--- src/rtl/shift_add_mul_4b.sv ---
// shift_add_mul_4b: sequential 4x4 shift-and-add multiplier.
// One 4-bit add-with-carry per CALC cycle, four CALC cycles per product,
// start/done handshake, registered product and zero flag.
// Build option: define MUL_SIGNED_EN for two's-complement operands
// (magnitudes are multiplied, the sign is reapplied on commit).
module shift_add_mul_4b (
    input  logic       clk,
    input  logic       rst,
    input  logic       start,
    input  logic [3:0] a,
    input  logic [3:0] b,
    output logic       busy,
    output logic       done,
    output logic [7:0] product,
    output logic       zero
);

    typedef enum logic [1:0] {IDLE, CALC, DONE} state_t;

    state_t     state, state_nxt;
    logic [3:0] mcand, mplr;
    logic [8:0] acc, acc_step;
    logic [1:0] cnt;
    logic [4:0] add_sum;
    logic [3:0] a_mag, b_mag;
    logic [7:0] commit_val;
    logic       commit;

`ifdef MUL_SIGNED_EN
    logic neg;

    // Operand magnitudes; -8 maps to 4'b1000, which is still a valid unsigned 8
    always_comb begin
        a_mag = a[3] ? (4'd0 - a) : a;
        b_mag = b[3] ? (4'd0 - b) : b;
    end
`else
    // Unsigned build: operands go straight into the datapath
    always_comb begin
        a_mag = a;
        b_mag = b;
    end
`endif

    // One shift-add step: add mcand into the upper nibble when the current
    // multiplier bit is set, then shift the whole accumulator right by one.
    // acc[8] is always zero after a shift, so shifting all 9 bits is the same
    // as shifting {1'b0, acc[7:0]}.
    always_comb begin
        add_sum  = {1'b0, acc[7:4]} + {1'b0, mcand};
        acc_step = mplr[0] ? ({add_sum, acc[3:0]} >> 1) : (acc >> 1);
        commit   = (state == CALC) && (cnt == 2'd3);
    end

`ifdef MUL_SIGNED_EN
    // Reapply the sign to the magnitude product on the final step
    always_comb begin
        commit_val = neg ? (8'd0 - acc_step[7:0]) : acc_step[7:0];
    end
`else
    // Final step result is the product as-is
    always_comb begin
        commit_val = acc_step[7:0];
    end
`endif

    // State register
    always_ff @(posedge clk or posedge rst) begin
        if (rst) state <= IDLE;
        else     state <= state_nxt;
    end

    // Next-state and handshake outputs (decoded from the state register only)
    always_comb begin
        state_nxt = state;
        busy      = 1'b0;
        done      = 1'b0;
        case (state)
            IDLE: if (start) state_nxt = CALC;
            CALC: begin
                busy = 1'b1;
                if (cnt == 2'd3) state_nxt = DONE;
            end
            DONE: begin
                done      = 1'b1;
                state_nxt = IDLE;
            end
            default: state_nxt = IDLE;
        endcase
    end

    // Operand capture on accept, shift-add iteration during CALC
    always_ff @(posedge clk or posedge rst) begin
        if (rst) begin
            mcand <= 4'd0;
            mplr  <= 4'd0;
            acc   <= 9'd0;
            cnt   <= 2'd0;
`ifdef MUL_SIGNED_EN
            neg   <= 1'b0;
`endif
        end else begin
            case (state)
                IDLE: if (start) begin
                    mcand <= a_mag;
                    mplr  <= b_mag;
                    acc   <= 9'd0;
                    cnt   <= 2'd0;
`ifdef MUL_SIGNED_EN
                    neg   <= a[3] ^ b[3];
`endif
                end
                CALC: begin
                    acc  <= acc_step;
                    mplr <= mplr >> 1;
                    cnt  <= cnt + 2'd1;
                end
                default: ;
            endcase
        end
    end

    // Result registers: written only on the fourth CALC edge, held otherwise
    always_ff @(posedge clk or posedge rst) begin
        if (rst) begin
            product <= 8'h00;
            zero    <= 1'b1;
        end else if (commit) begin
            product <= commit_val;
            zero    <= (commit_val == 8'h00);
        end
    end

endmodule
--- config.mk ---
export PLATFORM = ihp-sg13g2
export DESIGN_NAME = shift_add_mul_4b
export DESIGN_NICKNAME = d
export VERILOG_FILES = /design/src/rtl/shift_add_mul_4b.sv
export SDC_FILE = /design/constraint.sdc
export NUM_CORES = 1
export LEC_CHECK = 0
export BUFFER_PORTS_ARGS = -buffer_cell sg13g2_buf_2
export CORE_MARGIN = 30
export CORE_UTILIZATION = 50
export DETAILED_ROUTE_END_ITERATION = 8
export GPL_TIMING_DRIVEN = 0
export HOLD_SLACK_MARGIN = 0.03
export PLACE_DENSITY_LB_ADDON = 0.08
export SLEW_MARGIN = 0
export SYNTH_ARGS = -nofsm -noshare
export SYNTH_HDL_FRONTEND = slang
export SYNTH_SLANG_ARGS = --single-unit
--- constraint.sdc ---
create_clock -name clk -period 1 [get_ports clk]
set_input_delay 0.2 -clock clk [delete_from_list [all_inputs] [get_ports clk]]
set_output_delay 0.2 -clock clk [all_outputs]
set_load 0.05 [all_outputs]
==> results of run 1 <==
-- registers in the layout, indices dropped and copies added (netlist names) --
register  cells
state         2
cnt           2
mplr          4
mcand         4
acc           7
product       8
zero          1
-- synth_stat cells (all sizes together) --
master / instances
nand2b: 2
a21oi: 8
mux2: 8
buf: 6
xnor2: 3
nand2: 18
nor3: 5
nor2: 11
dfrbpq: 28
nor4: 1
and3: 1
o21ai: 17
nand3: 3
nand4: 1
nor2b: 4
inv: 13
xor2: 3
a22oi: 9
-- layout by cell type (no fill, tap or decap) --
cell,synthesis,layout
sg13g2_nor2_1,11,9
sg13g2_nor2b_2,1,1
sg13g2_nand4_1,1,1
sg13g2_dfrbpq_2,0,6
sg13g2_nand2_2,1,2
sg13g2_nand3_1,3,3
sg13g2_and3_1,1,1
sg13g2_xnor2_1,3,3
sg13g2_a22oi_1,9,9
sg13g2_nor2b_1,3,3
sg13g2_a21oi_1,8,7
sg13g2_buf_8,3,3
sg13g2_nand2_1,17,16
sg13g2_buf_16,0,1
sg13g2_nor3_1,4,4
sg13g2_nor4_2,0,1
sg13g2_mux2_1,8,8
sg13g2_buf_4,1,7
sg13g2_inv_1,11,11
sg13g2_buf_2,0,23
sg13g2_nand2b_1,2,2
sg13g2_inv_4,2,2
sg13g2_nor2_2,0,2
sg13g2_dfrbpq_1,28,22
sg13g2_buf_1,2,25
sg13g2_a21oi_2,0,1
sg13g2_xor2_1,3,3
sg13g2_nor3_2,1,1
sg13g2_o21ai_1,17,17
-- routing by layer --
| layer | routed length, um | part of all wire (%) | up-vias | track usage (%) |
|---|---|---|---|---|
| Metal1 | - | - | 604 | - |
| Metal2 | 2860 | 61 | 524 | 10.1 |
| Metal3 | 1780 | 38 | 20 | 5.44 |
| Metal4 | 60 | 1.3 | 0 | 0 |
| Metal5 | 0 | 0 | - | 0 |
-- final cells by class --
class,instances,area [um2],area share (%)
timing repair buffer,46,437,14.4
multi-input combinational,94,971,31.9
sequential,28,1380,45.4
buffer,5,76.2,2.50
inverter,13,81.6,2.68
clock buffer,8,94.3,3.10
-- what timing repair did --
item | 4_1_cts | 5_1_grt
pin swaps | 7 | 10
cloned | 0 | 0
setup endpoints to repair | 23 | 13
resized for setup | 8 | 10
setup buffers | 7 | 10
-- logic make-up after synthesis --
group,count (synthesis),share of synthesized area (%)
AOI/OAI and AO/OA,34,13.0
xor gates and xnor gates,6,3.49
buffers and inverters,19,7.27
DFF,28,54.9
muxes,8,5.81
and+or+nand+nor,46,15.5
-- worst max-delay path: stages, from the launching register on --
cell and delay (ns):
sg13g2_dfrbpq_1 0.26, sg13g2_nand2_2 0.12, sg13g2_o21ai_1 0.06, sg13g2_nor2b_2 0.12, sg13g2_mux2_1 0.17, sg13g2_xor2_1 0.17, sg13g2_o21ai_1 0.11
-- power by group --
group	total (W)	internal, W	switching [W]
Clock	0.000463	0.000219	0.000244
Sequential	0.00241	0.00217	0.000242
Combinational	0.00174	0.000743	0.000994
-- stage by stage --
stage | utilization, % | instances
floorplan | - | 141
global placement | 56.4 | 162
detailed placement | 57.8 | 171
CTS | 61.6 | 186
global route | 63.8 | 194
finish | 63.8 | 194
-- worst max path at each step --
stage	to	slack, ns
finish	acc[6]	-0.13
global route	product[6]	-0.19
CTS	product[6]	-0.15
detailed placement	product[0]	-0.19
global placement	product[6]	-0.14
floorplan	zero	-0.04
==> results by stage, run 1 <==
Outcome:
- The flow ran to the end, but the final reports show violations.
- The final reports fail on negative setup slack.

Route:
- For this run, the detailed router's first-pass iteration total came to 4.
- The routed via count is 1148.
- Dividing the detail-routed wire length by the instance count gives 24.2 um.
- The post-detailed-route count of antenna-violating nets is 0.
- In the routed layout, each cell is associated on average with a via count of 5.92.
- The detailed router finished its first iteration with 49 violations.
- The number of design rule violations left after detail routing is 0.
- The total length of routed wires is 4.70 mm.

Clock tree:
- The number of buffers on the longest clock path is 2.
- The H-tree depth is 2.
- For the worst-skew pair, the clock arrives at the later sink with an insertion delay of 0.20 ns.
- The clock transition at the register clock pins on the worst setup and hold paths after CTS is 0.05 ns.
- In this run, CTS created clock tree buffers numbering 5.
- The clock drives 28 sinks.
- The cell sitting at the root of the clock tree is a sg13g2_buf_4.
- TritonCTS built the clock tree.
- The hold buffer count at CTS is 0.

Placed design:
- In this run the cell area measured after placement is 2750 um2.
- Routability-driven placement finished with a final weighted congestion of 0.477.
- The setup slack at placement is -0.194 ns.
- Buffers placed on the I/O ports in this run total 21.
- After legalization and detailed placement, the total HPWL measured 3.39 mm.

Logic synthesis:
- Synthesis handed over a netlist of 141 instances.
- The largest area contributor in the netlist is sg13g2_dfrbpq_1.
- The post-synthesis area per instance is 17.7 um2.
- The synthesized netlist net count is 152.
- After synthesis, the cell types taking the most area are sg13g2_dfrbpq_1 55%, sg13g2_o21ai_1 6.2%, sg13g2_mux2_1 5.8%.
- The mapped netlist covers 2500 um2.
- The top-area cell type share of the netlist area is 54.9%.
- The total of flip-flops plus latches after synthesis is 28.
- Sequential cells were found to cover 54.9% of the synthesized design area.
- The number of unique standard cell types used by synthesis is 24.
- For this run, the number of Yosys warnings is 1.

Critical path:
- The type of origin of the critical path is a flop.
- The start-to-end type of the worst setup path is flop to flop.
- The maximum fanout encountered on the critical timing path is 5.
- The startpoint identified for the worst register-to-register timing path is mcand[2].
- The critical path endpoint category is a flop.
- The data arrival time of the critical path is 1.20 ns.
- The minimum setup slack among reg-to-reg paths is -0.13 ns.
- The reg-to-reg endpoint is acc[6].
- The critical path starts at mcand[2].
- The depth of the worst register-to-register path is 6.
- STA puts the critical path data required time at 1.08 ns.

STA:
- The max-slew violation count came to 0.
- The worst hold slack is 0.181 ns.
- Once routing completed, OpenROAD measured the worst setup slack at -0.127 ns.
- The worst path uses 113% of the clock period.
- The slew at the pin with the worst max-slew slack is 0.235 ns.
- The smallest clock period supported by the final layout is computed as 1.13 ns.
- Setup violations remaining at the end of the flow were counted as 5.
- The clock arrives with 0.00590 ns of skew.
- The maximum achievable frequency is 0.887 GHz.
- Setup repair after global routing could not meet its margin everywhere.
- The count of endpoints failing hold in the final timing report is 0.
- For the final routed database, the setup TNS stands at -0.425 ns.
- The worst-case headroom to the max-slew limit is 90.6%.
- The number of max-fanout violations in the final report was 0.

Pwr:
- The leakage power is 126 nW.
- The worst voltage drop across the vdd grid is 11.4 mV.
- Summing internal, switching and leakage power gives 0.00461 W.
- Power spread over the standard cell area amounts to 1520 nW/um2.

Global route:
- The number of global-route vias before repair was 1130.
- The global routing usage summed across all routing layers is 3.75%.
- The number of antenna violations at the first check in global routing is 0.
- Global routing finished with a remaining overflow of 0.
- The first global-routing pass estimated 7.26 mm of wire.
- The largest net degree at the start of global routing is 9.

Floorplan:
- The flow inserted 0 tap cells.
- The initial standard-cell utilization of the core is 52.4%.
- The initialized floorplan defines 18 standard-cell rows.
- The die is 131 um tall.
- The number of top-level design ports is 22.
- In this run the horizontal extent of the chip is 131 um.
- The core box area is 4770 um2.
- The die covers 17100 um2.

Cells and area:
- With fillers left out, the area of the finished cells amounts to 3040 um2.
- The post-route netlist has 25.8% of its cells at a drive strength greater than 1.
- The final layout contains 204 nets.
- 0 antenna diodes ended up in the layout.
- The area overhead of the layout relative to synthesis is 21.9%.
- The filler cell count is 249.

Worst hold path:
- The path with the worst hold slack has its endpoint at mplr[3].
- The source of the worst hold timing path is b[3].
- The path class of the lowest-slack min-delay path is primary input to flop.
- The number of stages on the worst hold path is 3.

Flow run:
- The reported max-cap violation count is 0.
Note: power is estimated with default switching activity, not from simulation.
==> inputs of run 2 (changes only) <==
--- a/config.mk
+++ b/config.mk
@@ -5,13 +5,14 @@
 export SDC_FILE = /design/constraint.sdc
 export NUM_CORES = 1
 export LEC_CHECK = 0
-export BUFFER_PORTS_ARGS = -buffer_cell sg13g2_buf_2
 export CORE_MARGIN = 30
-export CORE_UTILIZATION = 50
+export CORE_UTILIZATION = 55
 export DETAILED_ROUTE_END_ITERATION = 8
+export DONT_BUFFER_PORTS = 1
 export GPL_TIMING_DRIVEN = 0
 export HOLD_SLACK_MARGIN = 0.03
 export PLACE_DENSITY_LB_ADDON = 0.08
+export SETUP_SLACK_MARGIN = 0.15
 export SLEW_MARGIN = 0
 export SYNTH_ARGS = -nofsm -noshare
 export SYNTH_HDL_FRONTEND = slang
==> constraint.sdc (replaced) <==
create_clock -name clk -period 1 [get_ports clk]
set_input_delay 0.2 -clock clk [delete_from_list [all_inputs] [get_ports clk]]
set_output_delay 0.2 -clock clk [all_outputs]
set_load 0.1 [all_outputs]
==> run 2 against run 1 <==
Effect of this change:
- the flow still finishes with violations (negative setup slack)
- non-clock buffer count decreased by 6
- sequential power increased by 22%
- die area decreased by 5.0%
- routed wire length increased by 9.3%
- design area increased by 5.4%
- utilization increased by 11 points
- via count increased by 3.0%
- global-route usage increased by 0.34 points
- register-to-register slack got worse by 0.07 ns
- count of clock-buffer cells in the layout unchanged
- combinational power increased by 13%
- highest routed layer unchanged
==> results by stage, run 2 (synthesized netlist as in run 1, its figures left out) <==
Outcome:
- Run status: complete, but fails checks (unchanged).
- Violations in the final reports: negative setup slack (unchanged).

Pwr:
- The sequential fraction of design power is 55.9% (was 52.3%).
- The switching power is 0.00195 W (was 0.00148 W).
- The power per cell area came to 1640 nW/um2 (was 1520 nW/um2).
- The relative contribution of combinational cells to total power is 37.3% (was 37.7%).
- The worst voltage drop across the vdd grid is 19.6 mV (was 11.4 mV).
- The share of power burned in the clock network was 6.8% (was 10.0%).
- The net switching share of the total power came to 37.1% (was 32.1%).
- The cell internal power dissipation is 0.00331 W (was 0.00313 W).
- The leakage power was 96.2 nW (was 126 nW).

Route:
- The total length of routed wires is 5.14 mm (was 4.70 mm).
- The detailed-router iteration count before antenna repair is 4 (unchanged).
- The post-detailed-route count of antenna-violating nets is 0 (unchanged).
- The Metal3 routed wirelength is 1.87 mm (was 1.78 mm).
- The routed via count is 1183 (was 1148).
- The length of routed Metal4 wiring is 438 um (was 60 um).
- The violation count after the first detailed-route iteration is 70 (was 49).
- The uppermost layer routed was Metal4 (unchanged).
- The final routed wire length divided by cell count is 27.3 um (was 24.2 um).
- The via density per instance is 6.29 (was 5.92).
- The number of design rule violations left after detail routing is 0 (unchanged).
- The Metal2 routed wirelength after detailed routing is 2.83 mm (was 2.86 mm).

Clock tree:
- The clock root buffer is sg13g2_buf_2 (was sg13g2_buf_4).
- The H-tree depth is 2 (unchanged).
- The CTS buffer count was 5 (unchanged).
- The number of buffers on the longest clock path is 2 (unchanged).
- The clock sink count is 28 (unchanged).
- The source-to-sink clock delay at the later pin of the worst-skew pair is 0.21 ns (was 0.20 ns).
- The TritonCTS clock tree is built (unchanged).
- The clock transition at the register clock pins on the worst setup and hold paths after CTS came to 0.08 ns (was 0.05 ns).

Worst hold path:
- The endpoint of the worst hold path was mplr[3] (unchanged).
- The path class of the lowest-slack min-delay path is primary input to flop (unchanged).
- The source of the worst hold timing path is b[3] (unchanged).
- The number of stages on the worst hold path is 2 (was 3).

Floorplan:
- The y dimension of the die came to 127 um (was 131 um).
- The die area came to 16200 um2 (was 17100 um2).
- The number of core rows is 17 (was 18).
- The width of the die came to 127 um (was 131 um).
- The number of top-level design ports came to 22 (unchanged).
- The tap cell count is 0 (unchanged).
- The initial standard-cell utilization of the core is 58.2% (was 52.4%).
- The core box area is 4290 um2 (was 4770 um2).

Flow run:
- The reported max-cap violation count was 0 (unchanged).

Cells and area:
- The commonest non-fill, non-tap cell in the layout is sg13g2_buf_1 (unchanged).
- Commonest cells after routing, fill and taps aside: 28 x sg13g2_buf_1, 17 x sg13g2_o21ai_1, 16 x sg13g2_dfrbpq_1 (was 25 x sg13g2_buf_1, 23 x sg13g2_buf_2, 22 x sg13g2_dfrbpq_1).
- The filler-free cell count of the finished design is 188 (was 194).
- The net total in the final layout was 198 (was 204).
- The area overhead of the layout relative to synthesis was 28.5% (was 21.9%).
- Largest registers ranked by flip-flop count: product x8, acc x7 (unchanged).
- The filler cell count is 178 (was 249).
- The most flop-heavy register is product (unchanged).
- The area of all sequential standard cells is 1390 um2 (was 1380 um2).
- The share of layout cells above drive strength 1 was 31.9% (was 25.8%).
- The flip-flop count of the largest register after layout is 8 (unchanged).
- The multi-input logic area was 1000 um2 (was 971 um2).
- The number of diodes is 0 (unchanged).

Critical path:
- The data arrival time of the critical path is 1.28 ns (was 1.20 ns).
- The critical path endpoint category is a flop (unchanged).
- The maximum fanout encountered on the critical timing path came to 4 (was 5).
- The required time at the worst-slack endpoint came to 1.08 ns (about the same).
- The launching point of the worst reg2reg path was acc[5] (was mcand[2]).
- The type of origin of the critical path is a flop (unchanged).
- The depth of the worst register-to-register path was 9 (was 6).
- The minimum setup slack among reg-to-reg paths is -0.19 ns (was -0.13 ns).
- The start-to-end type of the worst setup path was flop to flop (unchanged).
- The reg-to-reg endpoint was product[5] (was acc[6]).

STA:
- The number of max-fanout violations in the final report is 0 (unchanged).
- The count of endpoints failing hold in the final timing report is 0 (unchanged).
- The setup violation total in the final timing report is 14 (was 5).
- The worst hold slack is 0.101 ns (was 0.181 ns).
- The ratio of final minimum period to clock period is 119% (was 113%).
- The final setup slack of the worst path is -0.193 ns (was -0.127 ns).
- The max-slew violation count is 0 (unchanged).
- The time the final worst path needs with I/O delays and setup is 1.19 ns (was 1.13 ns).
- The worst-case clock skew is 0.00366 ns (was 0.00590 ns).
- The slew at the pin with the worst max-slew slack came to 0.460 ns (was 0.235 ns).
- The maximum achievable frequency came to 0.838 GHz (was 0.887 GHz).
- RSZ-0062 raised after global routing: true (unchanged).
- The worst-case headroom to the max-slew limit was 81.6% (was 90.6%).

Global route:
- The global-route wire length before repair came to 7.26 mm (unchanged).
- The largest net degree at the start of global routing is 9 (unchanged).
- The global-route congestion overflow total is 0 (unchanged).
- The number of antenna violations at the first check in global routing is 0 (unchanged).
- The global routing usage summed across all routing layers is 4.08% (was 3.75%).
- The number of global-route vias before repair is 1131 (was 1130).

Placed design:
- The number of buffers inserted by port buffering is 0 (was 21).
- The setup slack at placement is -0.308 ns (was -0.194 ns).
- The placer's final routability congestion estimate is 0.476 (was 0.477).
- The number of instances in the placed design was 150 (was 171).
- The HPWL after detailed placement is 3.36 mm (was 3.39 mm).
run 2: worst max-delay path by stage:
| stage | start | end | slack, ns |
|---|---|---|---|
| floorplan | state[1] | zero | -0.08 |
| detailed placement | state[1] | product[0] | -0.31 |
| finish | acc[5] | product[5] | -0.19 |
| global route | acc[5] | acc[6] | -0.26 |
| global placement | state[1] | zero | -0.23 |
| CTS | acc[5] | acc[6] | -0.15 |
run 2: final cells by class:
cell class / instances / area share [%]
Sequential cell: 28 / 43.4
Multi-Input combinational cell: 94 / 31.3
Clock buffer: 8 / 2.09
Inverter: 13 / 3.05
Buffer: 6 / 4.19
Timing Repair Buffer: 39 / 16.0
run 2: repair_timing:
item                                    in CTS  in global routing
resized for setup                           39                 18
endpoints found under the setup margin      36                 27
hold buffers                                 0                  0
setup buffers                               17                 13
pin swaps                                   13                 13
cloned                                       0                  0
run 2: metal layers:
metal   GRT usage, %  vias up
Metal1             -      595
Metal2          11.1      516
Metal3          5.84       72
Metal4             0        0
Metal5             0        -
run 2: through the flow:
step	util [%]	cell area [um2]	total power, W	TNS (ns)
2_1_floorplan	-	2510	0.00387	-0.169
3_3_place_gp	58.7	2510	0.00410	-0.908
3_5_place_dp	60.2	2580	0.00419	-2.46
4_1_cts	69.5	2980	0.00493	-0.728
5_1_grt	74.8	3210	0.00548	-2.04
6_report	74.8	3210	0.00526	-1.35
run 2: worst max-delay path, stage by stage, from the launching register on:
cell and delay [ns]:
sg13g2_dfrbpq_1 0.20, sg13g2_buf_8 0.08, sg13g2_a22oi_1 0.11, sg13g2_buf_1 0.10
sg13g2_buf_1 0.07, sg13g2_nor2_2 0.04, sg13g2_xnor2_1 0.12, sg13g2_nor2_1 0.09
sg13g2_xnor2_1 0.14, sg13g2_a21oi_1 0.12
run 2: power groups by stage:
| stage | registers [W] | logic, W | clock network (W) |
|---|---|---|---|
| floorplan | 0.00283 | 0.00104 | 0 |
| finish | 0.00294 | 0.00196 | 0.000357 |
| global route | 0.00298 | 0.00210 | 0.000405 |
| global placement | 0.00291 | 0.00119 | 0 |
| CTS | 0.00293 | 0.00164 | 0.000368 |
| detailed placement | 0.00293 | 0.00126 | 0 |
==> inputs of run 3 (changes only) <==
--- a/config.mk
+++ b/config.mk
@@ -17,3 +17,4 @@
 export SYNTH_ARGS = -nofsm -noshare
 export SYNTH_HDL_FRONTEND = slang
 export SYNTH_SLANG_ARGS = --single-unit
+export TNS_END_PERCENT = 1
==> run 3 against run 2 <==
Effect of this change:
- design area decreased by 11%
- die area unchanged
- combinational power decreased by 23%
- routed wire length decreased by 11%
- largest power group unchanged
- global-route usage decreased by 0.056 points
- clock power increased by 2%
- the flow still finishes with violations (negative setup slack)
- count of clock-buffer cells in the layout unchanged
- flip-flop and latch count unchanged
- critical path depth decreased by 2
==> results by stage, run 3 (synthesized netlist as in run 1, its figures left out) <==
Outcome:
- Run status: complete, but fails checks (unchanged).
- Violations in the final reports: negative setup slack (unchanged).

Pwr:
- The power per cell area is 1690 nW/um2 (was 1640 nW/um2).
- The switching power was 0.00181 W (was 0.00195 W).
- The net switching share of the total power was 37.6% (was 37.1%).
- The worst voltage drop across the vdd grid was 10.0 mV (was 19.6 mV).
- The leakage power was 110 nW (was 96.2 nW).
- The sequential fraction of design power is 60.9% (was 55.9%).
- The share of power burned in the clock network came to 7.6% (was 6.8%).
- The cell internal power dissipation is 0.00300 W (was 0.00331 W).
- The relative contribution of combinational cells to total power is 31.5% (was 37.3%).

Route:
- The number of design rule violations left after detail routing is 0 (unchanged).
- The routed via count is 1061 (was 1183).
- The post-detailed-route count of antenna-violating nets is 0 (unchanged).
- The detailed-router iteration count before antenna repair came to 4 (unchanged).
- The total length of routed wires is 4.56 mm (was 5.14 mm).
- The violation count after the first detailed-route iteration is 59 (was 70).
- The final routed wire length divided by cell count is 27.8 um (was 27.3 um).
- The via density per instance came to 6.47 (was 6.29).

Cells and area:
- The final cell utilization of the core is 66.4% (was 74.8%).
- The net total in the final layout is 174 (was 198).
- Largest registers ranked by flip-flop count: product x8, acc x7 (unchanged).
- The area overhead of the layout relative to synthesis came to 14.0% (was 28.5%).
- The filler cell count is 204 (was 178).
- Commonest cells after routing, fill and taps aside: 18 x sg13g2_dfrbpq_1, 17 x sg13g2_o21ai_1, 14 x sg13g2_buf_1 (was 28 x sg13g2_buf_1, 17 x sg13g2_o21ai_1, 16 x sg13g2_dfrbpq_1).
- The flip-flop count of the largest register after layout was 8 (unchanged).
- The multi-input logic area is 992 um2 (was 1000 um2).
- The most flop-heavy register is product (unchanged).
- The share of layout cells above drive strength 1 is 26.2% (was 31.9%).
- The commonest non-fill, non-tap cell in the layout is sg13g2_dfrbpq_1 (was sg13g2_buf_1).
- The area of all sequential standard cells was 1390 um2 (about the same).
- The number of diodes is 0 (unchanged).

Global route:
- The largest net degree at the start of global routing is 9 (unchanged).
- The number of global-route vias before repair came to 1086 (was 1131).
- The global routing usage summed across all routing layers was 4.03% (was 4.08%).
- The global-route wire length before repair was 7.15 mm (was 7.26 mm).
- The number of antenna violations at the first check in global routing is 0 (unchanged).
- The global-route congestion overflow total is 0 (unchanged).

Critical path:
- The data arrival time of the critical path is 1.22 ns (was 1.28 ns).
- The maximum fanout encountered on the critical timing path is 4 (unchanged).
- The required time at the worst-slack endpoint came to 1.08 ns (about the same).
- The start-to-end type of the worst setup path is flop to flop (unchanged).
- The critical path endpoint category is a flop (unchanged).
- The type of origin of the critical path is a flop (unchanged).

STA:
- The maximum achievable frequency is 0.878 GHz (was 0.838 GHz).
- The worst-case headroom to the max-slew limit is 81.9% (was 81.6%).
- The time the final worst path needs with I/O delays and setup came to 1.14 ns (was 1.19 ns).
- The ratio of final minimum period to clock period came to 114% (was 119%).
- The number of max-fanout violations in the final report came to 0 (unchanged).
- The final setup slack of the worst path is -0.139 ns (was -0.193 ns).
- The max-slew violation count is 0 (unchanged).
- The worst-case clock skew was 0.00286 ns (was 0.00366 ns).
- The setup violation total in the final timing report is 10 (was 14).
- The slew at the pin with the worst max-slew slack is 0.453 ns (was 0.460 ns).
- The count of endpoints failing hold in the final timing report came to 0 (unchanged).
- RSZ-0062 raised after global routing: true (unchanged).

Floorplan:
- The number of core rows is 17 (unchanged).
- The die area came to 16200 um2 (unchanged).
- The number of top-level design ports is 22 (unchanged).
- The core box area came to 4290 um2 (unchanged).
- The width of the die is 127 um (unchanged).
- The tap cell count was 0 (unchanged).
- The initial standard-cell utilization of the core was 58.2% (unchanged).
- The y dimension of the die is 127 um (unchanged).

Worst hold path:
- The path class of the lowest-slack min-delay path is primary input to flop (unchanged).

Placed design:
- The setup slack at placement is -0.308 ns (about the same).
- The HPWL after detailed placement is 3.32 mm (was 3.36 mm).
- The number of buffers inserted by port buffering was 0 (unchanged).
- The placer's final routability congestion estimate is 0.476 (about the same).

Clock tree:
- The number of buffers on the longest clock path is 2 (unchanged).
- The hold buffer count at CTS was 0 (unchanged).
- The CTS buffer count is 5 (unchanged).
- The source-to-sink clock delay at the later pin of the worst-skew pair is 0.21 ns (about the same).
- The clock transition at the register clock pins on the worst setup and hold paths after CTS came to 0.08 ns (about the same).
- The clock sink count came to 28 (unchanged).
- The clock root buffer is sg13g2_buf_2 (unchanged).
- The H-tree depth is 2 (unchanged).
- The TritonCTS clock tree is built (unchanged).

Flow run:
- The reported max-cap violation count was 0 (unchanged).
## run 3: metal layers
metal / global-route usage (%) / vias to the layer above / wire length [um] / part of all wire [%]
Metal1: - / 543 / - / -
Metal5: 0 / - / 0 / 0
Metal4: 0 / 0 / 99 / 2.2
Metal3: 5.81 / 26 / 1800 / 40
Metal2: 10.9 / 492 / 2650 / 58
## run 3: final timing paths
check | start | slack [ns] | endpoint | depth (start not counted)
max in group asynchronous | rst | 0.48 | acc[1] | 3
worst max register to register | acc[5] | -0.14 | acc[6] | 7
worst max-delay path | acc[5] | -0.14 | acc[6] | 7
worst min register to register | mplr[2] | 0.31 | mplr[2] | 2
worst min-delay path | b[3] | 0.10 | mplr[3] | 2
min in group asynchronous | rst | 0.39 | product[2] | 3
## run 3: stage by stage
step | hold WS (ns) | std cells | total power, W | area, um2 | setup TNS, ns
final | 0.100 | 164 | 0.00480 | 2850 | -0.704
after global routing | 0.0717 | 164 | 0.00503 | 2850 | -1.69
after CTS | 0.0868 | 164 | 0.00478 | 2830 | -0.665
after detailed placement | 0.278 | 150 | 0.00418 | 2570 | -2.62
after global placement | 0.273 | 141 | 0.00410 | 2510 | -1.88
after floorplan | 0.264 | 141 | 0.00386 | 2510 | -0.147
## run 3: power groups by stage
stage	sequential (W)	clock [W]	combinational (W)
floorplan	0.00283	0	0.00103
finish	0.00293	0.000364	0.00151
global route	0.00297	0.000411	0.00165
detailed placement	0.00293	0	0.00125
global placement	0.00292	0	0.00118
CTS	0.00292	0.000368	0.00149
## run 3: final cells by class
class                           count  share of cell area, %
Buffer                              6                   4.91
Clock buffer                        8                   2.36
Inverter                           13                   3.19
Multi-Input combinational cell     94                   34.9
Sequential cell                    28                   48.8
Timing Repair Buffer               15                   5.86
## run 3: worst max-delay path: stages, from the launching register on
cell	delay, ns
sg13g2_dfrbpq_1	0.21
sg13g2_buf_8	0.08
sg13g2_a22oi_1	0.08
sg13g2_o21ai_1	0.10
sg13g2_nor2b_2	0.12
sg13g2_mux2_1	0.17
sg13g2_xor2_1	0.14
sg13g2_o21ai_1	0.12
## run 3: timing repair
| item | in CTS | in global routing |
|---|---|---|
| pin swaps | 10 | 3 |
| setup buffers | 6 | 0 |
| setup endpoints to repair | 36 | 34 |
| resized for setup | 29 | 5 |
